$ cat config.mk
export PLATFORM = ihp-sg13g2
export DESIGN_NAME = imm_encoder
export DESIGN_NICKNAME = d
export VERILOG_FILES = /design/src/rtl/imm_encoder.sv
export SDC_FILE = /design/constraint.sdc
export NUM_CORES = 1
export LEC_CHECK = 0
export BUFFER_PORTS_ARGS = -buffer_cell sg13g2_buf_4
export CORE_MARGIN = 17
export CORE_UTILIZATION = 51
export CTS_CLUSTER_SIZE = 7
export DETAILED_ROUTE_END_ITERATION = 10
export PLACE_DENSITY = 0.75
export REMOVE_ABC_BUFFERS = 1
export SLEW_MARGIN = 20
export SYNTH_ARGS = -nofsm -noshare
export SYNTH_HDL_FRONTEND = slang
export SYNTH_SLANG_ARGS = --single-unit
$ cat constraint.sdc
create_clock -name clk -period 3.2 [get_ports clk]
set_clock_uncertainty 0.1 [all_clocks]
set_input_delay 0.48 -clock clk [delete_from_list [all_inputs] [get_ports clk]]
set_output_delay 0.48 -clock clk [all_outputs]
set_load 0.02 [all_outputs]
$ cat src/rtl/imm_encoder.sv
// Immediate encoder: scatters a 32-bit immediate into the RISC-V field positions
// of an instruction template, flags range/alignment errors, buffers results in a 2-entry FIFO.
module imm_encoder #(
  parameter int FIFO_DEPTH = 2,
  parameter int ERR_W      = 8
) (
  input  logic             clk,
  input  logic             rst,
  input  logic             in_valid,
  output logic             in_ready,
  input  logic [2:0]       ImmSrc,
  input  logic [31:0]      Imm,
  input  logic [31:0]      InstrTpl,
  output logic             out_valid,
  input  logic             out_ready,
  output logic [31:0]      Instr_out,
  output logic             ImmErr,
  output logic [ERR_W-1:0] ErrCount
);

  typedef struct packed {
    logic [31:0] instr;
    logic        err;
  } entry_t;

  localparam logic [2:0] SRC_I = 3'b000;
  localparam logic [2:0] SRC_S = 3'b001;
  localparam logic [2:0] SRC_U = 3'b010;
  localparam logic [2:0] SRC_B = 3'b101;
  localparam logic [2:0] SRC_J = 3'b110;

  entry_t           enc;
  entry_t           mem_q [2];
  logic             wr_q, rd_q;
  logic [1:0]       cnt_q, cnt_d;
  logic [ERR_W-1:0] err_cnt_q, err_cnt_d;
  logic             push, pop;

  // A field fits when all bits above its sign bit replicate it.
  function automatic logic all_same(input logic [31:0] v, input int lo);
    logic ones, zeros;
    ones  = 1'b1;
    zeros = 1'b1;
    for (int k = 0; k < 32; k++) begin
      if (k >= lo) begin
        ones  = ones & v[k];
        zeros = zeros & ~v[k];
      end
    end
    return ones | zeros;
  endfunction

  always_comb begin
    enc.instr = InstrTpl;
    enc.err   = 1'b0;
    case (ImmSrc)
      SRC_I: begin
        enc.instr[31:20] = Imm[11:0];
        enc.err          = ~all_same(Imm, 11);
      end
      SRC_S: begin
        enc.instr[31:25] = Imm[11:5];
        enc.instr[11:7]  = Imm[4:0];
        enc.err          = ~all_same(Imm, 11);
      end
      SRC_B: begin
        enc.instr[31]    = Imm[12];
        enc.instr[30:25] = Imm[10:5];
        enc.instr[11:8]  = Imm[4:1];
        enc.instr[7]     = Imm[11];
        enc.err          = ~all_same(Imm, 12) | Imm[0];
      end
      SRC_U: begin
        enc.instr[31:12] = Imm[31:12];
        enc.err          = |Imm[11:0];
      end
      SRC_J: begin
        enc.instr[31]    = Imm[20];
        enc.instr[30:21] = Imm[10:1];
        enc.instr[20]    = Imm[11];
        enc.instr[19:12] = Imm[19:12];
        enc.err          = ~all_same(Imm, 20) | Imm[0];
      end
      default: enc.err = 1'b1;  // illegal format: template passes through untouched
    endcase
  end

  assign in_ready  = (cnt_q < 2'(FIFO_DEPTH));
  assign out_valid = (cnt_q != 2'd0);
  assign push      = in_valid & in_ready;
  assign pop       = out_valid & out_ready;
  assign Instr_out = mem_q[rd_q].instr;
  assign ImmErr    = mem_q[rd_q].err;
  assign ErrCount  = err_cnt_q;

  always_comb begin
    cnt_d = cnt_q;
    case ({push, pop})
      2'b10:   cnt_d = cnt_q + 2'd1;
      2'b01:   cnt_d = cnt_q - 2'd1;
      default: cnt_d = cnt_q;
    endcase
    err_cnt_d = err_cnt_q;
    if (push && enc.err && (err_cnt_q != {ERR_W{1'b1}}))
      err_cnt_d = err_cnt_q + 1'b1;
  end

  always_ff @(posedge clk) begin
    if (rst) begin
      mem_q[0]  <= '0;
      mem_q[1]  <= '0;
      wr_q      <= 1'b0;
      rd_q      <= 1'b0;
      cnt_q     <= 2'd0;
      err_cnt_q <= '0;
    end else begin
      if (push) begin
        mem_q[wr_q] <= enc;
        wr_q        <= ~wr_q;
      end
      if (pop) rd_q <= ~rd_q;
      cnt_q     <= cnt_d;
      err_cnt_q <= err_cnt_d;
    end
  end

endmodule

$ cat ihp-sg13g2_excerpts/config.mk
# Excerpt of ihp-sg13g2/config.mk
# A value set with ?= is a default, which the design's own settings replace.
export DONT_USE_CELLS += \
sg13g2_lgcp_1 \
sg13g2_sighold \
sg13g2_slgcp_1 \
sg13g2_dfrbp_2
export IO_PLACER_V ?= Metal2
export IO_PLACER_H ?= Metal3
export CORE_MARGIN ?= 17.5
export PLACE_DENSITY ?= 0.65
export MIN_ROUTING_LAYER    ?= Metal2
export MAX_ROUTING_LAYER    ?= Metal5
$ cat ihp-sg13g2_excerpts/tech.lef
# Excerpt of ihp-sg13g2/lef/sg13g2_tech.lef
LAYER Metal2
  TYPE ROUTING ;
  DIRECTION VERTICAL ;
  PITCH 0.48 ;
  WIDTH 0.20 ;
END Metal2
LAYER Metal3
  TYPE ROUTING ;
  DIRECTION HORIZONTAL ;
  PITCH 0.42 ;
  WIDTH 0.20 ;
END Metal3
LAYER Metal4
  TYPE ROUTING ;
  DIRECTION VERTICAL ;
  PITCH 0.48 ;
  WIDTH 0.20 ;
END Metal4
LAYER Metal5
  TYPE ROUTING ;
  DIRECTION HORIZONTAL ;
  PITCH 0.42 ;
  WIDTH 0.20 ;
END Metal5
# Excerpt of ihp-sg13g2/lef/sg13g2_stdcell.lef
SITE CoreSite
  CLASS CORE ;
  SIZE 0.48 BY 3.78 ;
END CoreSite
$ cat ihp-sg13g2_excerpts/setRC.tcl
# Excerpt of ihp-sg13g2/setRC.tcl
# Resistance in kohm and capacitance in pF, per um of wire. Final timing uses extracted values instead.
set_layer_rc -layer Metal2 -resistance 2.53519E-03 -capacitance 1.69121E-04
set_layer_rc -layer Metal3 -resistance 1.54329E-03 -capacitance 1.82832E-04
set_layer_rc -layer Metal4 -resistance 6.31424E-04 -capacitance 1.66454E-04
set_layer_rc -layer Metal5 -resistance 6.84051E-04 -capacitance 8.57431E-05
set_wire_rc -signal -resistance 2.07259E-03 -capacitance 1.73072E-04
set_wire_rc -clock -resistance 2.48603E-03 -capacitance 1.44812E-04
$ cat ihp-sg13g2_excerpts/cells.lib
/* Parts of the Liberty data used for synthesis and timing (excerpt, values as in the source). It
   holds, for a selection of cell families, the type with the most total area after synthesis (run
   1). It also covers part of the worst setup path after layout (run 1). Delay tables are given for
   some arcs of that path. Further tables are examples, with their first few index points only.
   Everything else is left out. */
/* ihp-sg13g2/lib/sg13g2_stdcell_typ_1p20V_25C.lib */
library (sg13g2_stdcell_typ_1p20V_25C) {
  delay_model : table_lookup;
  capacitive_load_unit (1,pf);
  leakage_power_unit : "1pW";
  time_unit : "1ns";
  voltage_unit : "1V";
  nom_temperature : 25;
  nom_voltage : 1.2;
  operating_conditions (sg13g2_stdcell_typ_1p20V_25C) {
    process : 1;
    temperature : 25;
    voltage : 1.2;
  }
  power_lut_template (POWER_7x7ds1) {
    variable_1 : input_transition_time;
    variable_2 : total_output_net_capacitance;
  }
  lu_table_template (TIMING_DELAY_7x7ds1) {
    variable_1 : input_net_transition;
    variable_2 : total_output_net_capacitance;
  }
  power_lut_template (passive_POWER_7x1ds1) {
    variable_1 : input_transition_time;
  }
  cell (sg13g2_a22oi_1) {
    area : 10.8486;
    cell_leakage_power : 138.865;
    pin (Y) {
      direction : "output";
      function : "!((A1*A2)+(B1*B2))";
    }
    pin (A1) {
      direction : "input";
      capacitance : 0.00310361;
    }
    pin (A2) {
      direction : "input";
      capacitance : 0.00309569;
    }
    pin (B1) {
      direction : "input";
      capacitance : 0.00303787;
    }
    pin (B2) {
      direction : "input";
      capacitance : 0.00301539;
    }
  }
  cell (sg13g2_buf_4) {
    area : 14.5152;
    pin (X) {
      direction : "output";
      function : "A";
      timing () {
        related_pin : "A";
        timing_sense : positive_unate;
        timing_type : combinational;
        cell_fall (TIMING_DELAY_7x7ds1) {
          index_1 ("0.0186, 0.0966, 0.174, 0.3294, 0.6408, 1.263, 2.5074");
          index_2 ("0.001, 0.0936, 0.156, 0.2592, 0.432, 0.72, 1.2");
          values ( \
            "0.0624446, 0.126646, 0.162059, 0.219971, 0.3164, 0.47678, 0.744084", \
            "0.0998451, 0.165055, 0.200625, 0.258456, 0.354944, 0.515315, 0.782426", \
            "0.124525, 0.191821, 0.227359, 0.285247, 0.381483, 0.541902, 0.809068", \
            "0.159644, 0.231784, 0.267445, 0.325087, 0.421314, 0.581694, 0.848629", \
            "0.206049, 0.287523, 0.324136, 0.381138, 0.476863, 0.636349, 0.903047", \
            "0.260422, 0.356317, 0.393672, 0.451581, 0.546171, 0.704788, 0.970741", \
            "0.316414, 0.433542, 0.476436, 0.536923, 0.632485, 0.792146, 1.05667" \
          );
        }
      }
    }
    pin (A) {
      direction : "input";
      capacitance : 0.00370215;
    }
  }
  cell (sg13g2_dfrbpq_1) {
    area : 48.9888;
    cell_leakage_power : 510.516;
    pin (Q) {
      direction : "output";
      function : "IQ";
      timing () {
        related_pin : "CLK";
        timing_sense : non_unate;
        timing_type : rising_edge;
        cell_rise (TIMING_DELAY_7x7ds1) {
          index_1 ("0.0186, 0.0966, 0.174, 0.3294, 0.6408, 1.263, 2.5074");
          index_2 ("0.001, 0.0234, 0.039, 0.0648, 0.108, 0.18, 0.3");
          values ( \
            "0.156312, 0.221556, 0.264872, 0.336742, 0.456284, 0.655461, 0.98727", \
            "0.193883, 0.259702, 0.303134, 0.374646, 0.494267, 0.693571, 1.02603", \
            "0.219552, 0.28525, 0.328671, 0.400172, 0.519756, 0.718981, 1.05283", \
            "0.258003, 0.323679, 0.367198, 0.438686, 0.558207, 0.75734, 1.0894", \
            "0.313349, 0.378983, 0.422406, 0.494019, 0.613563, 0.812697, 1.14462", \
            "0.389671, 0.455303, 0.498808, 0.570266, 0.689911, 0.889149, 1.22102", \
            "0.492522, 0.55849, 0.601935, 0.673454, 0.793027, 0.992345, 1.32417" \
          );
        }
      }
    }
    pin (CLK) {
      direction : "input";
      capacitance : 0.00276968;
      internal_power () {
        rise_power (passive_POWER_7x1ds1) {
          index_1 ("0.0186, 0.0966, 0.174");
          values ( \
            "0.0110468, 0.0106605, 0.0106869" \
          );
        }
      }
    }
    pin (D) {
      direction : "input";
      capacitance : 0.00141962;
    }
    pin (RESET_B) {
      direction : "input";
      capacitance : 0.00508666;
    }
    ff (IQ,IQN) {
      clear : "RESET_B'";
      clocked_on : "CLK";
      next_state : "D";
    }
  }
  cell (sg13g2_mux2_1) {
    area : 18.144;
    cell_leakage_power : 246.339;
    pin (X) {
      direction : "output";
      function : "(!S*A0)+(S*A1)";
      internal_power () {
        related_pin : "S";
        rise_power (POWER_7x7ds1) {
          index_1 ("0.0186, 0.0966, 0.174");
          index_2 ("0.001, 0.0234, 0.039");
          values ( \
            "0.00907677, 0.00945737, 0.00948487", \
            "0.00898543, 0.00934673, 0.00940513", \
            "0.00895423, 0.00924473, 0.00930633" \
          );
        }
      }
    }
    pin (A0) {
      direction : "input";
      capacitance : 0.00278055;
    }
    pin (A1) {
      direction : "input";
      capacitance : 0.00288461;
    }
    pin (S) {
      direction : "input";
      capacitance : 0.00505031;
    }
  }
  cell (sg13g2_nand2_1) {
    area : 7.2576;
    cell_leakage_power : 81.2456;
    pin (Y) {
      direction : "output";
      function : "!(A*B)";
    }
    pin (A) {
      direction : "input";
      capacitance : 0.00288593;
    }
    pin (B) {
      direction : "input";
      capacitance : 0.00297812;
    }
  }
  cell (sg13g2_o21ai_1) {
    area : 9.072;
    cell_leakage_power : 126.64;
    pin (Y) {
      direction : "output";
      function : "!((A1+A2)*B1)";
    }
    pin (A1) {
      direction : "input";
      capacitance : 0.00337155;
    }
    pin (A2) {
      direction : "input";
      capacitance : 0.0033406;
    }
    pin (B1) {
      direction : "input";
      capacitance : 0.00320963;
    }
  }
}
Use of the excerpt's cells after synthesis (run 1):

Cells by type
* dfrbpq_1: number 79, area 3870.1 um^2
* mux2_1: number 63, area 1143.1 um^2
* o21ai_1: number 55, area 499.0 um^2
* nand2_1: number 68, area 493.5 um^2
* a22oi_1: number 38, area 412.2 um^2
* buf_4: number 2, area 29.0 um^2
* types not in the excerpt (32): number 184, area 1734.6 um^2
* total: number 489, area 8181.5 um^2

Slew, load and delay along the final worst setup path (run 1):

Extracted parasitics: loads include the wires, and delays are computed at the effective capacitance, not at the whole load.

* kind: register to output
* launch clock arrival: 0.3309 ns

Arcs
* dfrbpq_1: pins CLK to Q, edges rise to rise, wire delay to the input 0.0000 ns, input slew 0.0321 ns, fanout 5, load capacitance 0.0291 pF, arc delay 0.2439 ns
* buf_1: pins A to X, edges rise to rise, wire delay to the input 0.0003 ns, input slew 0.1238 ns, fanout 8, load capacitance 0.0531 pF, arc delay 0.2390 ns
* buf_1: pins A to X, edges rise to rise, wire delay to the input 0.0014 ns, input slew 0.2207 ns, fanout 8, load capacitance 0.0679 pF, arc delay 0.3033 ns
* mux2_1: pins S to X, edges rise to fall, wire delay to the input 0.0008 ns, input slew 0.2804 ns, fanout 1, load capacitance 0.0076 pF, arc delay 0.2336 ns
* buf_4: pins A to X, edges fall to fall, wire delay to the input 0.0001 ns, input slew 0.0468 ns, fanout 1, load capacitance 0.0249 pF, arc delay 0.0924 ns

* arrival time: 1.4463 ns
* required time: 2.6200 ns
* slack: 1.1737 ns

==> metrics.yaml, run 1 <==
run_status:
  status: "finished with violations"
  violations: "fanout limit"
drt:
  wl_metal4_um: 595
  finalWirelength_um: 17700
  dr.pass1.iters: 4
  initialDrtViolationCount: 303
  vias_per_cell: 5.78
  wl_per_cell_um: 25.4
  drcViolationCount: 0
  drtAntennaViolNets: 0
  vias: 4038
  wl_metal2_um: 9690
  wl_metal3_um: 7440
floorplan:
  die_h_um: 161
  n_tap_cell: 0
  die_area_um2: 25800
  core_um2: 15700
  start_util: 0.520
  die_w_um: 161
  num_rows: 33
  io_pins: 114
critical_path:
  cp_max_fo: 8
  reg2reg_depth: 6
  critPathKind: "reg -> out"
  setup.worst_path.end_class: "output pin"
  required_ns: 2.62
  r2r_start: "cnt_q[1]$_SDFFE_PP0P_"
  cp.arrival_ns: 1.45
  r2r_slack_ns: 1.58
  r2r_end: "mem_q[0][13]$_SDFFCE_PN0P_"
  startpoint_type: "flop"
clock_tree:
  numClockSinks: 79
  clkLatencyLatePin_ns: 0.33
  cts_setup_buffers: 0
  cts_buffer_depth: 2
  postCtsHoldBufs: 0
  cts_tree: "built"
  root_buffer: "buf_4"
  htreeDepth: 4
  cts_buffers: 17
  clkTransAtPathRegs_ns: 0.03
  cts-resized-gates: 0
cells_and_area:
  synthToLayoutAreaGrowth_pct: 30.8
  diodes: 0
  final_common_cell: "buf_4"
  final_nets: 771
  layout_common_cells: "114 x buf_4, 79 x dfrbpq_1, 79 x tiehi"
  layout.cells.non_filler: 699
  final_area_um2: 10700
  drive_gt1_frac: 0.206
grt:
  antenna_found_initial: 0
  grt_pass1_vias: 4164
  grt_usage: 0.0936
  grt_overflow: 0
  grt_start_max_net_pins: 17
  grt_pass1_wl_um: 27600
placement:
  dp_hpwl_um: 14300
  post-place-ws_ns: 0.995
  place.gp.congestion: 0.596
  portBuffers: 113
  placed_area_um2: 10300
  dp_cells: 681
timing:
  setup_viol: 0
  fin_ws_ns: 1.17
  post-route-min-period_ns: 2.03
  finalMaxSlewViolations: 0
  rsz0062_at_grt: "no"
  layout_worst_path_cycle_share: 0.633
  drv_fanout: 1
  tns_ns: 0
  fmax_ghz: 0.494
  worst_pin_slew_ns: 0.477
  hold_viol: 0
  slew_headroom: 0.810
yosys:
  syn_inst: 489
  synth_seq_area_share: 0.473
  ys_types: 38
  synth_seq_cells: 79
  avgSynthCellArea_um2: 16.7
  dominantRegCellSynth: "dfrbpq_1"
  yosysTopAreaCellShare: 0.473
  yosysTopAreaCell: "dfrbpq_1"
  yosys_warnings: 1
  netlist_area_um2: 8180
  synth_area_leaders: "dfrbpq_1 47%, mux2_1 14%, o21ai_1 6.1%"
hold_path:
  min_to: "cnt_q[0]$_SDFFE_PP0P_"
  hp-class: "in -> reg"
  worstHoldPathCells: 2
  holdCritStartpoint: "rst"
power_and_ir_drop:
  p_leak_nw: 387
  p_per_area_nw_per_um2: 225
  total_power_mw: 2.41
  peakVddDrop_mv: 5.45
run:
  cap_violations: 0
-- cells in the mapped netlist, types with 2 or more instances --
master,count
dfrbpq_1,79
nand2_1,68
mux2_1,63
o21ai_1,55
a22oi_1,38
inv_1,37
buf_1,30
nor2_1,21
nand3_1,12
a221oi_1,11
nand4_1,11
nor3_1,11
a21oi_1,9
nor2b_1,5
nor4_2,4
or4_1,4
and2_1,3
buf_2,2
buf_4,2
buf_8,2
nand3b_1,2
nor2b_2,2
nor3_2,2
nor4_1,2
-- critical path, stage by stage, from the launching register on --
cell and delay [ns]:
dfrbpq_1 0.24, buf_1 0.24, buf_1 0.30, mux2_1 0.23, buf_4 0.09
-- logic make-up after synthesis --
family	Yosys count	share of synthesized area
xor gates and xnor gates	2	0.00355
other	1	0.000887
muxes	64	0.142
buffers and inverters	75	0.0696
AOI/OAI and AO/OA	114	0.142
and+or+nand+nor	154	0.168
DFF	79	0.473
-- worst max path at each step --
| stage | to | start | depth (start not counted) |
|---|---|---|---|
| final | Instr_out[21] | flop | 4 |
| after global routing | Instr_out[26] | flop | 4 |
| after CTS | Instr_out[21] | flop | 4 |
| after detailed placement | ErrCount[3]$_SDFFE_PP0P_ | ImmSrc[0] | 10 |
| after global placement | ErrCount[3]$_SDFFE_PP0P_ | ImmSrc[0] | 10 |
| after floorplan | mem_q[1][10]$_SDFFCE_PN0P_ | in_valid | 4 |
-- power by group --
part / switching (mW) / internal, mW
clock network: 0.260 / 0.377
registers: 0.0214 / 1.41
logic: 0.169 / 0.165
total: 0.451 / 1.96
-- per-stage QoR --
stage               utilization  hold slack (ns)
finish                    0.680            0.182
global route              0.680            0.151
CTS                       0.680            0.161
detailed placement        0.655            0.177
global placement          0.655            0.171
floorplan                     -            0.162
-- state kept, by name, indices dropped and copies added, names as in the netlist, named ones only --
name	flops
ErrCount	8
cnt_q	2
mem_q	66
rd_q	1
wr_q	1
-- layer usage --
| metal | vias up | global-route usage | part of all wire |
|---|---|---|---|
| Metal1 | 2132 | - | - |
| Metal2 | 1809 | 0.251 | 0.55 |
| Metal3 | 97 | 0.137 | 0.42 |
| Metal4 | 0 | 0 | 0.034 |
| Metal5 | - | 0 | 0 |
-- cell type report --
class | instances | area (um2)
tie | 79 | 573
multi-input combinational | 334 | 3740
clock buffer | 17 | 392
fill | 766 | 5040
clock inverter | 1 | 5.44
timing repair buffer | 151 | 1920
inverter | 38 | 212
sequential | 79 | 3870
(Power assumes the default switching activity.)
==> run 2, diff against run 1 <==
==> constraint.sdc (replaced) <==
create_clock -name clk -period 2.05 [get_ports clk]
set_clock_uncertainty 0.1 [all_clocks]
set_input_delay 0.3075 -clock clk [delete_from_list [all_inputs] [get_ports clk]]
set_output_delay 0.3075 -clock clk [all_outputs]
set_load 0.02 [all_outputs]
==> run 2 against run 1 <==
  * The flow still finishes with violations (fanout limit)
  * Via count is 2.0% higher
  * Sequential cell count unchanged
  * Utilization up 0.29 points
  * Global-route usage fell by 0.092 points
  * Worst hold slack worse by 0.14 ns
  * Cell area increased by 0.42%
  * Die area is the same
  * Sequential share of layout area down 0.15 points
  * Worst setup slack worse by 0.78 ns
  * Sequential power grew 57%
  * Combinational power grew 57%
  * Largest cell class unchanged
==> metrics.yaml, run 2 (synthesis gave the netlist of run 1 again) <==
run_status:
  status: "finished with violations"  # unchanged
  violations: "fanout limit"  # unchanged
floorplan:
  start_util: 0.520  # unchanged
  io_pins: 114  # unchanged
  n_tap_cell: 0  # unchanged
  num_rows: 33  # unchanged
  die_w_um: 161  # unchanged
  core_um2: 15700  # unchanged
  die_area_um2: 25800  # unchanged
  die_h_um: 161  # unchanged
timing:
  drv_fanout: 1  # unchanged
  setup_viol: 0  # unchanged
  fin_ws_ns: 0.392  # was 1.17 ns
  rsz0062_at_grt: "no"  # unchanged
  worst_pin_slew_ns: 0.430  # was 0.477 ns
  hold-worst-slack_ns: 0.0411  # was 0.182 ns
  finalMaxSlewViolations: 0  # unchanged
  tns_ns: 0  # unchanged
  post-route-min-period_ns: 1.66
  fmax_ghz: 0.603
  slew_headroom: 0.829  # was 0.810
  layout_worst_path_cycle_share: 0.809
  hold_viol: 0  # unchanged
clock_tree:
  cts_tree: "built"  # unchanged
  clkTransAtPathRegs_ns: 0.03  # about the same
  numClockSinks: 79  # unchanged
  cts-resized-gates: 0  # unchanged
  cts_buffer_depth: 2  # unchanged
  cts_buffers: 17  # unchanged
  htreeDepth: 4  # unchanged
  root_buffer: "buf_4"  # unchanged
  clkLatencyLatePin_ns: 0.33  # about the same
power_and_ir_drop:
  peakVddDrop_mv: 13.6  # was 5.45 mV
  p_leak_nw: 381  # was 387 nW
  p_per_area_nw_per_um2: 349  # was 225 nW/um2
  total_power_mw: 3.76  # was 2.41 mW
placement:
  post-place-ws_ns: 0.266  # was 0.995 ns
  portBuffers: 113  # unchanged
  dp_cells: 685  # was 681
  dp_hpwl_um: 14100  # was 14300 um
  place.gp.congestion: 0.602  # was 0.596
  placed_area_um2: 10300  # about the same
grt:
  grt_usage: 0.0927  # was 0.0936
  grt_overflow: 0  # unchanged
  grt_start_max_net_pins: 17  # unchanged
  grt_pass1_vias: 4253  # was 4164
  antenna_found_initial: 0  # unchanged
  grt_pass1_wl_um: 27500  # was 27600 um
drt:
  drtAntennaViolNets: 0  # unchanged
  dr.pass1.iters: 5  # was 4
  drcViolationCount: 0  # unchanged
  wl_per_cell_um: 24.9  # was 25.4 um
  finalWirelength_um: 17500  # was 17700 um
  initialDrtViolationCount: 268  # was 303
  vias_per_cell: 5.85  # was 5.78
  vias: 4119  # was 4038
cells_and_area:
  largest-register: "mem_q"  # unchanged
  synthToLayoutAreaGrowth_pct: 31.4  # was 30.8%
  final_common_cell: "buf_4"  # unchanged
  drive_gt1_frac: 0.205  # was 0.206
  post-route-util: 0.683  # was 0.680
  largest_register_ffs: 66  # unchanged
  diodes: 0  # unchanged
  final_nets: 776  # was 771
  layout.cells.non_filler: 704  # was 699
  final_area_um2: 10800  # was 10700 um2
  layout_common_cells: "114 x buf_4, 79 x dfrbpq_1, 79 x tiehi"  # unchanged
critical_path:
  startpoint_type: "flop"  # unchanged
  reg2reg_depth: 8  # was 6
  cp_max_fo: 8  # unchanged
  required_ns: 1.64  # was 2.62 ns
  critPathKind: "reg -> out"  # unchanged
  cp.arrival_ns: 1.25  # was 1.45 ns
  setup.worst_path.end_class: "output pin"  # unchanged
hold_path:
  worstHoldPathCells: 3  # was 2
  hp-class: "in -> reg"  # unchanged
run:
  cap_violations: 0  # unchanged
run 2: changes by cell type in the layout (fill, tap and decap cells not counted), sizes merged:
cell         change
buf              +4
dlygate4sd3      +1
run 2: what timing repair did:
item                                   in CTS  in global routing
hold buffers                                0                  1
endpoints found under the hold margin       0                  2
setup buffers                               0                  0
run 2: layout make-up:
cell class / instances / area, um2
Inverter: 38 / 212
Clock inverter: 1 / 5.44
Fill cell: 781 / 5000
Timing Repair Buffer: 156 / 1960
Sequential cell: 79 / 3870
Tie cell: 79 / 573
Multi-Input combinational cell: 334 / 3740
Clock buffer: 17 / 392
run 2: final timing paths:
| path | endpoint | slack (ns) | start |
|---|---|---|---|
| worst max-delay path | Instr_out[24] | 0.39 | flop |
| worst min-delay path | mem_q[1][1]$_SDFFCE_PN0P_ | 0.04 | InstrTpl[0] |
| worst max register to register | mem_q[1][17]$_SDFFCE_PN0P_ | 0.64 | cnt_q[1]$_SDFFE_PP0P_ |
| worst min register to register | mem_q[0][0]$_SDFFCE_PN0P_ | 0.19 | mem_q[0][0]$_SDFFCE_PN0P_ |
run 2: power by group:
part | switching (mW) | internal (mW) | total [mW]
clock network | 0.404 | 0.589 | 0.993
registers | 0.0349 | 2.21 | 2.24
logic | 0.262 | 0.260 | 0.523
run 2: critical path, stage by stage (launching register included):
cell and delay (ns):
dfrbpq_1 0.29, buf_1 0.30, mux2_1 0.24, buf_4 0.09
run 2: metal layers:
layer / vias to the layer above / global-route usage / wire length (um)
Metal5: - / 0 / 6
Metal3: 129 / 0.141 / 7510
Metal2: 1844 / 0.236 / 9060
Metal1: 2144 / - / -
Metal4: 2 / 0.00561 / 959
==> run 3, diff against run 2 <==
==> constraint.sdc (replaced) <==
create_clock -name clk -period 1.65 [get_ports clk]
set_clock_uncertainty 0.1 [all_clocks]
set_input_delay 0.2475 -clock clk [delete_from_list [all_inputs] [get_ports clk]]
set_output_delay 0.2475 -clock clk [all_outputs]
set_load 0.02 [all_outputs]
==> run 3 against run 2 <==
  * The run still ends with fanout limit unresolved
  * Count of clock-buffer cells in the layout did not move
  * Power rose by 25%
  * Global-route usage rose by 0.33 points
  * Worst hold slack improved by 0.0021 ns
  * Combinational power rose by 30%
  * First-iteration DRC count fell by 3.0%
  * Sequential share of layout area fell by 0.81 points
  * Wire length rose by 3.5%
  * Sequential cell count did not move
  * Critical path type unchanged
  * Largest power group unchanged
  * Highest routed layer is now Metal4
==> metrics.yaml, run 3 (synthesis gave the netlist of run 1 again) <==
floorplan:
  core_um2: 15700  # unchanged
  n_tap_cell: 0  # unchanged
  die_h_um: 161  # unchanged
  io_pins: 114  # unchanged
  die_area_um2: 25800  # unchanged
  num_rows: 33  # unchanged
  start_util: 0.520  # unchanged
  die_w_um: 161  # unchanged
timing:
  setup_viol: 0  # unchanged
  post-route-min-period_ns: 1.54
  worst_pin_slew_ns: 0.430  # about the same
  drv_fanout: 1  # unchanged
  fin_ws_ns: 0.109  # was 0.392 ns
  slew_headroom: 0.828  # was 0.829
  hold_viol: 0  # unchanged
  finalMaxSlewViolations: 0  # unchanged
  layout_worst_path_cycle_share: 0.934
  hold-worst-slack_ns: 0.0432  # was 0.0411 ns
  rsz0062_at_grt: "no"  # unchanged
  fmax_ghz: 0.649
critical_path:
  cp_max_fo: 8  # unchanged
  required_ns: 1.30  # was 1.64 ns
  reg2reg_depth: 6  # was 8
  startpoint_type: "flop"  # unchanged
  cp.arrival_ns: 1.19  # was 1.25 ns
  worst_path_max_delay_cell: "dfrbpq_1"  # was buf_1
  critPathKind: "reg -> out"  # unchanged
  r2r_slack_ns: 0.26  # was 0.64 ns
  max_stage_delay_ns: 0.28  # was 0.30 ns
  path_buf_inv: 2  # unchanged
  crit_chain: "buf_1 -> mux2_1 -> buf_4"  # unchanged
  critical-path-top-delay-family: "buffers and inverters"  # unchanged
  r2r_start: "cnt_q[1]$_SDFFE_PP0P_"  # unchanged
  r2r_end: "mem_q[0][10]$_SDFFCE_PN0P_"  # was mem_q[1][17]$_SDFFCE_PN0P_
  setup.worst_path.end_class: "output pin"  # unchanged
drt:
  initialDrtViolationCount: 260  # was 268
  vias_per_cell: 5.71  # was 5.85
  finalWirelength_um: 18200  # was 17500 um
  drcViolationCount: 0  # unchanged
  wl_metal2_um: 10100  # was 9060 um
  vias: 4115  # was 4119
  wl_metal3_um: 7620  # was 7510 um
  dr.pass1.iters: 5  # unchanged
  drtAntennaViolNets: 0  # unchanged
  wl_metal4_um: 426  # was 959 um
  wl_per_cell_um: 25.2  # was 24.9 um
cells_and_area:
  largest-register: "mem_q"  # unchanged
  fillers: 745  # was 781
  seqCellArea_um2: 3870  # unchanged
  drive_gt1_frac: 0.209  # was 0.205
  synthToLayoutAreaGrowth_pct: 34.4  # was 31.4%
  diodes: 0  # unchanged
  multi_input_area_um2: 3740  # unchanged
  final_nets: 793  # was 776
  largest_register_ffs: 66  # unchanged
  layout.cells.non_filler: 721  # was 704
  layout_common_cells: "115 x buf_4, 79 x dfrbpq_1, 79 x tiehi"  # was 114 x buf_4, 79 x dfrbpq_1, 79 x tiehi
  final_common_cell: "buf_4"  # unchanged
placement:
  dp_cells: 695  # was 685
  place.gp.congestion: 0.601  # was 0.602
  portBuffers: 113  # unchanged
  post-place-ws_ns: 0.00949  # was 0.266 ns
  dp_hpwl_um: 14600  # was 14100 um
power_and_ir_drop:
  p_leak_nw: 374  # was 381 nW
  total_power_mw: 4.70  # was 3.76 mW
  p_per_area_nw_per_um2: 428  # was 349 nW/um2
  peakVddDrop_mv: 21.3  # was 13.6 mV
grt:
  grt_overflow: 0  # unchanged
  antenna_found_initial: 0  # unchanged
  grt_start_max_net_pins: 17  # unchanged
  grt_pass1_vias: 4226  # was 4253
  grt_usage: 0.0960  # was 0.0927
  grt_pass1_wl_um: 28400  # was 27500 um
clock_tree:
  numClockSinks: 79  # unchanged
  root_buffer: "buf_4"  # unchanged
  cts_buffers: 17  # unchanged
  clkLatencyLatePin_ns: 0.33  # about the same
  clkTransAtPathRegs_ns: 0.03  # about the same
  htreeDepth: 4  # unchanged
  cts_setup_buffers: 0  # unchanged
  cts_tree: "built"  # unchanged
  cts_buffer_depth: 2  # unchanged
run_status:
  violations: "fanout limit"  # unchanged
  status: "finished with violations"  # unchanged
hold_path:
  hp-class: "in -> reg"  # unchanged
  holdCritStartpoint: "out_ready"  # was InstrTpl[0]
  min_to: "cnt_q[0]$_SDFFE_PP0P_"  # was mem_q[1][1]$_SDFFCE_PN0P_
  worstHoldPathCells: 3  # unchanged
run:
  cap_violations: 0  # unchanged
## run 3: worst max-delay path by stage
stage,slack (ns),depth (start not counted),startpoint,to
final,0.11,3,flop,Instr_out[0]
after global routing,0.0003,3,flop,Instr_out[26]
after CTS,0.04,3,flop,Instr_out[24]
after detailed placement,0.009,9,Imm[30],ErrCount[6]$_SDFFE_PP0P_
after global placement,0.009,9,Imm[17],ErrCount[5]$_SDFFE_PP0P_
after floorplan,-0.64,5,cnt_q[1]$_SDFFE_PP0P_,mem_q[1][10]$_SDFFCE_PN0P_
## run 3: what timing repair did
action                                 4_1_cts  5_1_grt
resized for setup                            0        1
hold buffers                                 8        0
endpoints found under the hold margin       18        0
setup endpoints to repair                    0        8
## run 3: report_power, final
group	internal, mW	switching (mW)
logic	0.347	0.333
clock network	0.732	0.508
registers	2.74	0.0430
## run 3: worst register-to-register path, stage delays in order, from the launching register on
cell,delay [ns]
dfrbpq_1,0.21
inv_1,0.09
nand2_2,0.11
nor3_1,0.33
buf_1,0.28
a22oi_1,0.10
inv_1,0.05
## run 3: final cells by class
| class | count | area share |
|---|---|---|
| Tie cell | 79 | 0.0521 |
| Sequential cell | 79 | 0.352 |
| Inverter | 38 | 0.0193 |
| Timing Repair Buffer | 173 | 0.201 |
| Multi-Input combinational cell | 334 | 0.340 |
| Clock buffer | 17 | 0.0356 |
| Clock inverter | 1 | 0.000495 |
## run 3: per-layer routing
metal	track usage	up-vias	part of all wire
Metal1	-	2178	-
Metal2	0.254	1844	0.56
Metal3	0.143	93	0.42
Metal4	0	0	0.023
Metal5	0	-	0
## run 3: stage by stage
stage           util  setup TNS [ns]  instance area (um2)
3_3_place_gp   0.665               0                10500
5_1_grt        0.698               0                11000
6_report       0.698               0                11000
4_1_cts        0.698               0                11000
2_1_floorplan      -          -14.76                 8390
3_5_place_dp   0.665               0                10500
